$ cat src/rtl/alu_request_sequencer.sv
// Round-robin front end sharing one 16-bit ALU between two requesters.
// Runs narrow ops in one pass, wide (32-bit) ops in two, and returns result+flags.
//
// Ports:
//   Clock, Reset            rising-edge clock, synchronous active-low reset
//   req0_*/req1_*           valid/ready command ports (funsel, wide, wf, a, b)
//   rsp_*                   shared response port (valid/ready, id, data, flags, err)
//   busy                    sequencer not idle
//   alu_a/alu_b/alu_funsel/alu_wf  drive to the ALU
//   alu_out/alu_flags       ALU result (combinational) and flag register {Z,C,N,O}
module alu_request_sequencer (
  input  logic        Clock,
  input  logic        Reset,
  input  logic        req0_valid,
  output logic        req0_ready,
  input  logic [4:0]  req0_funsel,
  input  logic        req0_wide,
  input  logic        req0_wf,
  input  logic [31:0] req0_a,
  input  logic [31:0] req0_b,
  input  logic        req1_valid,
  output logic        req1_ready,
  input  logic [4:0]  req1_funsel,
  input  logic        req1_wide,
  input  logic        req1_wf,
  input  logic [31:0] req1_a,
  input  logic [31:0] req1_b,
  output logic        rsp_valid,
  input  logic        rsp_ready,
  output logic        rsp_id,
  output logic [31:0] rsp_data,
  output logic [3:0]  rsp_flags,
  output logic        rsp_err,
  output logic        busy,
  output logic [15:0] alu_a,
  output logic [15:0] alu_b,
  output logic [4:0]  alu_funsel,
  output logic        alu_wf,
  input  logic [15:0] alu_out,
  input  logic [3:0]  alu_flags
);

  localparam logic [2:0] S_IDLE = 3'd0;
  localparam logic [2:0] S_LO   = 3'd1;
  localparam logic [2:0] S_HI   = 3'd2;
  localparam logic [2:0] S_FLG  = 3'd3;
  localparam logic [2:0] S_RSP  = 3'd4;

  localparam logic [4:0] F_ADD = 5'b10100;
  localparam logic [4:0] F_ADC = 5'b10101;

  logic [2:0]  state;
  logic        ptr;
  logic [4:0]  c_funsel;
  logic        c_wide;
  logic        c_wf;
  logic [31:0] c_a;
  logic [31:0] c_b;

  logic        idle;
  logic        grant0;
  logic        grant1;
  logic [4:0]  s_funsel;
  logic        s_wide;
  logic        s_wf;
  logic [31:0] s_a;
  logic [31:0] s_b;
  logic        s_illegal;

  function automatic logic wide_ok(input logic [4:0] f);
    wide_ok = (f inside {[5'b10000:5'b10101],
                         [5'b10111:5'b11010]});
  endfunction

  assign idle = (state == S_IDLE);

  // Pointer side wins a tie; otherwise whoever is valid.
  assign grant0 = req0_valid & (~ptr | ~req1_valid);
  assign grant1 = req1_valid & (ptr | ~req0_valid);

  assign req0_ready = idle & grant0;
  assign req1_ready = idle & grant1;

  assign s_funsel  = grant0 ? req0_funsel : req1_funsel;
  assign s_wide    = grant0 ? req0_wide   : req1_wide;
  assign s_wf      = grant0 ? req0_wf     : req1_wf;
  assign s_a       = grant0 ? req0_a      : req1_a;
  assign s_b       = grant0 ? req0_b      : req1_b;
  assign s_illegal = s_wide & ~wide_ok(s_funsel);

  assign rsp_valid = (state == S_RSP);
  assign busy      = ~idle;

  // ALU sees operands only during a pass, so its flags never move otherwise.
  always_comb begin
    alu_a      = 16'h0;
    alu_b      = 16'h0;
    alu_funsel = 5'h0;
    alu_wf     = 1'b0;
    case (state)
      S_LO: begin
        alu_a      = c_a[15:0];
        alu_b      = c_b[15:0];
        alu_funsel = c_funsel;
        alu_wf     = c_wide | c_wf;
      end
      S_HI: begin
        alu_a      = c_a[31:16];
        alu_b      = c_b[31:16];
        alu_funsel = (c_funsel == F_ADD) ? F_ADC : c_funsel;
        alu_wf     = 1'b1;
      end
      default: ;
    endcase
  end

  always_ff @(posedge Clock) begin
    if (!Reset) begin
      state     <= S_IDLE;
      ptr       <= 1'b0;
      c_funsel  <= 5'h0;
      c_wide    <= 1'b0;
      c_wf      <= 1'b0;
      c_a       <= 32'h0;
      c_b       <= 32'h0;
      rsp_id    <= 1'b0;
      rsp_data  <= 32'h0;
      rsp_flags <= 4'h0;
      rsp_err   <= 1'b0;
    end else begin
      case (state)
        S_IDLE: begin
          if (grant0 | grant1) begin
            ptr       <= grant0;
            rsp_id    <= grant1;
            c_funsel  <= s_funsel;
            c_wide    <= s_wide;
            c_wf      <= s_wf;
            c_a       <= s_a;
            c_b       <= s_b;
            rsp_data  <= 32'h0;
            rsp_flags <= 4'h0;
            rsp_err   <= s_illegal;
            state     <= s_illegal ? S_RSP : S_LO;
          end
        end
        S_LO: begin
          rsp_data[15:0] <= alu_out;
          state          <= c_wide ? S_HI : S_FLG;
        end
        S_HI: begin
          rsp_data[31:16] <= alu_out;
          state           <= S_FLG;
        end
        S_FLG: begin
          // Wide Z must cover all 32 bits, not just the high pass.
          if (c_wide)
            rsp_flags <= {rsp_data == 32'h0, alu_flags[2:0]};
          else
            rsp_flags <= c_wf ? alu_flags : 4'h0;
          state <= S_RSP;
        end
        S_RSP: begin
          if (rsp_ready)
            state <= S_IDLE;
        end
        default: state <= S_IDLE;
      endcase
    end
  end

endmodule

$ cat config.mk
export PLATFORM = asap7
export DESIGN_NAME = alu_request_sequencer
export DESIGN_NICKNAME = d
export VERILOG_FILES = /design/src/rtl/alu_request_sequencer.sv
export SDC_FILE = /design/constraint.sdc
export NUM_CORES = 1
export LEC_CHECK = 0
export BUFFER_PORTS_ARGS = -buffer_cell BUFx3_ASAP7_75t_R
export CAP_MARGIN = 20
export CORE_MARGIN = 1.5
export CORE_UTILIZATION = 47
export CORNER = TC
export CTS_CLUSTER_SIZE = 40
export DETAILED_ROUTE_END_ITERATION = 10
export HOLD_SLACK_MARGIN = 10.0
export PLACE_DENSITY = 0.79
export SLEW_MARGIN = 20
export SYNTH_ARGS = -nofsm -noshare
export SYNTH_HDL_FRONTEND = slang
export SYNTH_SLANG_ARGS = --single-unit
$ cat constraint.sdc
# times in ps, capacitances in fF
create_clock -name Clock -period 220 [get_ports Clock]
set_input_delay 11 -clock Clock [delete_from_list [all_inputs] [get_ports Clock]]
set_output_delay 11 -clock Clock [all_outputs]
set_load 0.5 [all_outputs]
# Word-level counts from Yosys, hierarchy flattened
# Cells that the tools add are included.
# totals
reg_bits	113
output_inout_bits	80
elab_cells	72
# op_classes
order_cmp	4
n_eq_ne	7
mux	22
bitwise	14
n_reduce_logical	13
# op_table
operator	n
$pmux W16 S2	4
$mux W32	3
$logic_not A32 Y1	1
$pmux W3 S5	1
$mux W4	3
$ge A5 B5 Y1 const B	2
$le A5 B5 Y1 const B	2
$mux W5	2
$pmux W5 S2	1
$reduce_and A2 Y1	5
$mux W3	3
$pmux W4 S2	1
$reduce_bool A2 Y1	4
$eq A3 B2 Y1 const B	2
$and A1 B1 Y1	5
$eq A5 B5 Y1 const B	1
$not A1 Y1	5
$ne A2 B1 Y1 const B	2
$or A1 B1 Y1	4
$eq A3 B1 Y1 const B	1
$eq A3 B3 Y1 const B	1
$logic_not A3 Y1	1
$mux W1	3
$logic_and A1 B1 Y1	2
$pmux W1 S2	1

# Depth between registers and ports, before layout
# depth
word_depth	12
depth_mapped	7
depth_no_buf	6

# Least setup slack after synthesis
# Ideal clock, no wire load.
# synth_timing
path_type	register to register
from	reg rsp_data[10]
to	reg rsp_flags[3]
arrival_time_ps	230.0
slack_ps	-30.3
path_stages_with_launch	7
path_buffers	0
synth_period_minus_slack_ps	250.3
cell_sequence	DFFHQNx1 AND4x1 AND5x1 AND4x1 AND4x1 AO32x1 AO32x2
# synth_between
elab_chain_len	3
# synth_lines
item	line_no	text
from (decl)	31	output logic [31:0] rsp_data,
from (signal assigned)	148	rsp_data[15:0] <= alu_out;
$logic_not A32 Y1	158	rsp_flags <= {rsp_data == 32'h0, alu_flags[2:0]};
$mux W4	157	if (c_wide)
$pmux W4 S2	131	case (state)
to (signal assigned)	158	
to (signal assigned)	160	rsp_flags <= c_wf ? alu_flags : 4'h0;
to (decl)	32	output logic [3:0] rsp_flags,
# No other way between the ends.
# A chain may end at the register's enable or synchronous reset.

# Worst setup path in the final report
# layout_timing
from	reg state[2]
to	out alu_funsel[0]
# layout_between
elab_chain_len	2
word_cells_on_any_way	3
classes_between	eq/ne: 2; mux: 1
# layout_lines
item	line_no	text
from (decl)	52	logic [2:0] state;
from (signal assigned)	144	state <= s_illegal ? S_RSP : S_LO;
from (signal assigned)	149	state <= c_wide ? S_HI : S_FLG;
$eq A3 B2 Y1 or $eq A3 B1 Y1 (tied branches)	100	case (state)
$pmux W5 S2 *	100	
to (decl)	37	output logic [4:0] alu_funsel,
# Mark *: on every way between the ends. The rest lies on a longest branch, timed or not.

==> impl_results.md <==
* Failing checks: setup timing
* Sw Pwr at 1.55 mW
* Slew margin rel. at about three fifths
* CTS buffer count at 17
* Synthesized area at about 88 um^2
* Vert. Die Dim at 16.7 um
* Final worst path period share at 145%
* Setup TNS at -8719 ps
* Iteration-0 DRC Markers at about 270
* Post-DRT Antenna Nets at 0
* CTS sink cnt at roughly 110
* Largest net degree at the start of global routing at 47
* Critical setup path kind: flip-flop to primary output
* Vias in the first global route at roughly 9200
* CTS tree: built
* Placed cell count at about 1000
* CP arrival at approximately 310 ps
* CP Data Required Time at between 200 and 250 ps
* Synth cell types at 27
* Routability cong. at between 0.5 and 0.6
* #FFs+latches synth at 113
* Peak supply drop at around 10 mV
* Drt via density at slightly above 7
* Initial Utilization at 47.7%
* Tightest Pin Transition at ~130 ps
* Clk network pwr share at between 10% and 20%
* Int Pwr at between 2 and 3 mW
* Most frequent CP cell: BUFx3
* Max-Cap Viols at 0
* Comb power frac at around 54%
* CTS clk-pin slew, worst paths at approximately 16 ps
* IO Pins at 247
* Clk_skew at roughly 4.8 ps
* Worst Hold Class: primary input to flip-flop
* Pwr dens at 27400 nW/um^2
* Non-filler instance count after layout at between 1500 and 2000
* Final max-slew violation count at 0
* Maximum clock rate at roughly 3100 MHz
* WL final at 3.99 mm
* Share of cells above drive strength 1 at between 70% and 80%
* RSZ-0062 raised after global routing: true
* DR pass1 iterations at 6
* Final Setup Violations at 153
* Worst-path cell chain: BUFx3 -> INVx2 -> OR3x1 -> BUFx6f -> OR5x1 -> AOI21x1 -> BUFx3
* Root buffer cell: BUFx4
* Core Rows at 50
* Die width at around 17 um
* Startpoint types: flip-flop
* Via count at about 11000
* Post-route setup slack at -98.4 ps
* # diodes at 0
* Net Count, Synth at 879
* Routed wire length per instance at roughly 2.6 um
* GRT Resource Usage Total at between 10% and 20%
* Nets at around 1600
* CP max FO at 6
* Sw Share at 35.3%
* Gate count after technology mapping at roughly 710
* Final hold vios at 0
* Area grow syn2layout at 83.7%
* Status: finished, violations left
* Synth warnings at 1
* I/O Buffers at ~250
* DRC at 0
* Register area share after synthesis at between 30% and 40%
* Max incr delay on CP at ~55 ps
* First-pass GRT wire length at a little under 5 mm
* Finished Core Util at 87.6%
* Leakage power at 166 nW
* Slowest cell on the critical path: DFFHQNx1
* Post-DP HPWL at 1.81 mm
* H-tree depth at 4
* CP Capture Type: primary output
* PnR Total Power at around 4.4 mW
* Die ar. at 277 um^2
* Grt ovf at 0
* Syn avg cell area at between 0.1 and 0.15 um^2
* CTS Buffer Depth at 2
* Flop pwr share at 27.1%
* Finished Cell Area at about 160 um^2
* Later-pin clock latency in the skew report at roughly 84 ps
* Dpl cell area at roughly 110 um^2
* Fin crit period at between 300 and 400 ps
* Core area at roughly 180 um^2
## per-layer routing
| layer | up-vias | routed length, um | global-route usage (%) |
|---|---|---|---|
| M1 | 3825 | - | - |
| M5 | 4 | 254 | 5.38 |
| M4 | 224 | 571 | 6.62 |
| M2 | 5601 | 1130 | 26.7 |
| M3 | 1141 | 2030 | 28.5 |
| M7 | - | 3 | 0 |
| M6 | 2 | 1 | 0 |
## cell usage in the layout, fill, tap and decap left out, types with 2 or more instances in the layout
master,netlist,routed
BUFx4f,1,8
INVx1,49,46
OR3x1,2,2
INVx3,0,4
NAND2x2,0,61
OAI21x1,4,5
AND2x2,112,109
BUFx10,0,21
BUFx2,47,377
NAND2x1,76,15
AO21x1,108,107
BUFx12f,0,24
AO32x1,2,2
INVx5,0,4
OAI22x1,32,32
OA21x2,6,6
AND3x4,1,3
AND3x1,42,40
AND2x4,0,3
AND4x1,7,7
AOI21x1,2,2
BUFx6f,0,37
OA211x2,75,75
BUFx3,15,279
DFFHQNx1,113,113
BUFx4,0,3
BUFx24,0,3
NOR2x1,6,5
AND5x1,2,2
INVx2,1,3
AO22x1,4,4
## Yosys cell counts
master / count / share of area [%]
INVx2: 1 / 0.067
BUFx3: 15 / 1.5
AOI211x1: 1 / 0.20
NAND2x1: 76 / 7.6
OR3x1: 2 / 0.20
OA211x2: 75 / 10
AND2x2: 112 / 11
AND5x1: 2 / 0.27
BUFx4f: 1 / 0.13
AND4x1: 7 / 0.82
AND3x4: 1 / 0.23
BUFx2: 47 / 3.9
AO22x1: 4 / 0.60
AO32x2: 1 / 0.15
AND3x1: 42 / 4.2
OR2x2: 1 / 0.10
AO32x1: 2 / 0.27
OAI21x1: 4 / 0.53
AOI21x1: 2 / 0.27
OA21x2: 6 / 0.70
OR5x1: 1 / 0.13
XOR2x2: 1 / 0.18
OAI22x1: 32 / 5.3
INVx1: 49 / 2.4
AO21x1: 108 / 11
DFFHQNx1: 113 / 38
NOR2x1: 6 / 0.60
## worst max-delay path, delay by kind of cell (launching register included)
family,cells,cell delay [ps]
compound gates,1,14
buf+inv,4,74
simple gates,2,79
flops,1,55
## registers in the layout (all words and copies together), names as in the netlist
signal,cells
c_wf,1
rsp_flags,4
c_wide,1
c_funsel,5
rsp_id,1
c_b,32
c_a,32
state,3
rsp_data,32
rsp_err,1
ptr,1
## through the flow
stage / hold WS (ps) / worst slack, ps
final: 12.6 / -98.4
after global routing: 10.0 / -106
after CTS: -9.07 / -92.7
after detailed placement: 52.2 / -31.2
after global placement: 52.0 / -30.7
after floorplan: 29.4 / -20.8
## path summary, 6_finish.rpt
path                             startpoint                   endpoint  slack, ps  depth (start not counted)
setup / recovery      state[2]$_SDFFE_PN0P_              alu_funsel[0]        -98                          7
hold / removal                   req1_a[12]       c_a[12]$_SDFFE_PN0P_         13                          5
setup reg to reg      state[0]$_SDFFE_PN0P_        c_a[3]$_SDFFE_PN0P_        -62                          9
hold reg to reg   rsp_flags[3]$_SDFFE_PN0P_  rsp_flags[3]$_SDFFE_PN0P_         73                          2
## cell type report
cell class | count | area (um^2)
repair buffers | 727 | 64.9
multi-input cells | 487 | 51.7
flip-flops and latches | 113 | 33.0
fillers | 535 | 22.8
clock buffers | 25 | 5.48
well taps | 100 | 2.92
inverters | 50 | 2.26
clock inverters | 7 | 0.627
## power by group through the flow
stage                     Sequential (mW)  Combinational, mW  Clock, mW
after floorplan                      1.13               1.10          0
after global placement               1.15               1.48          0
after detailed placement             1.15               1.48          0
after CTS                            1.15               2.15      0.824
after global routing                 1.20               2.43      0.850
final                                1.19               2.37      0.835
## what timing repair did
item                                    CTS  global route
resized for setup                       135            51
pin swaps                                32            46
hold buffers                            227           149
setup buffers                            26            11
endpoints found under the setup margin  152           153
hold endpoints to repair                111            74
cloned                                   26             3
## logic make-up (layout without fill, tap and decap cells)
kind of cell	count (synthesis)	in the layout	share of synthesized area, %
flip-flops	113	113	37.6
AO/OA/AOI/OAI	235	236	28.8
XOR/XNOR	1	1	0.183
buffers and inverters	113	809	8.06
AND/OR/NAND/NOR	250	250	25.3
Power figures use the tool's default switching activity.
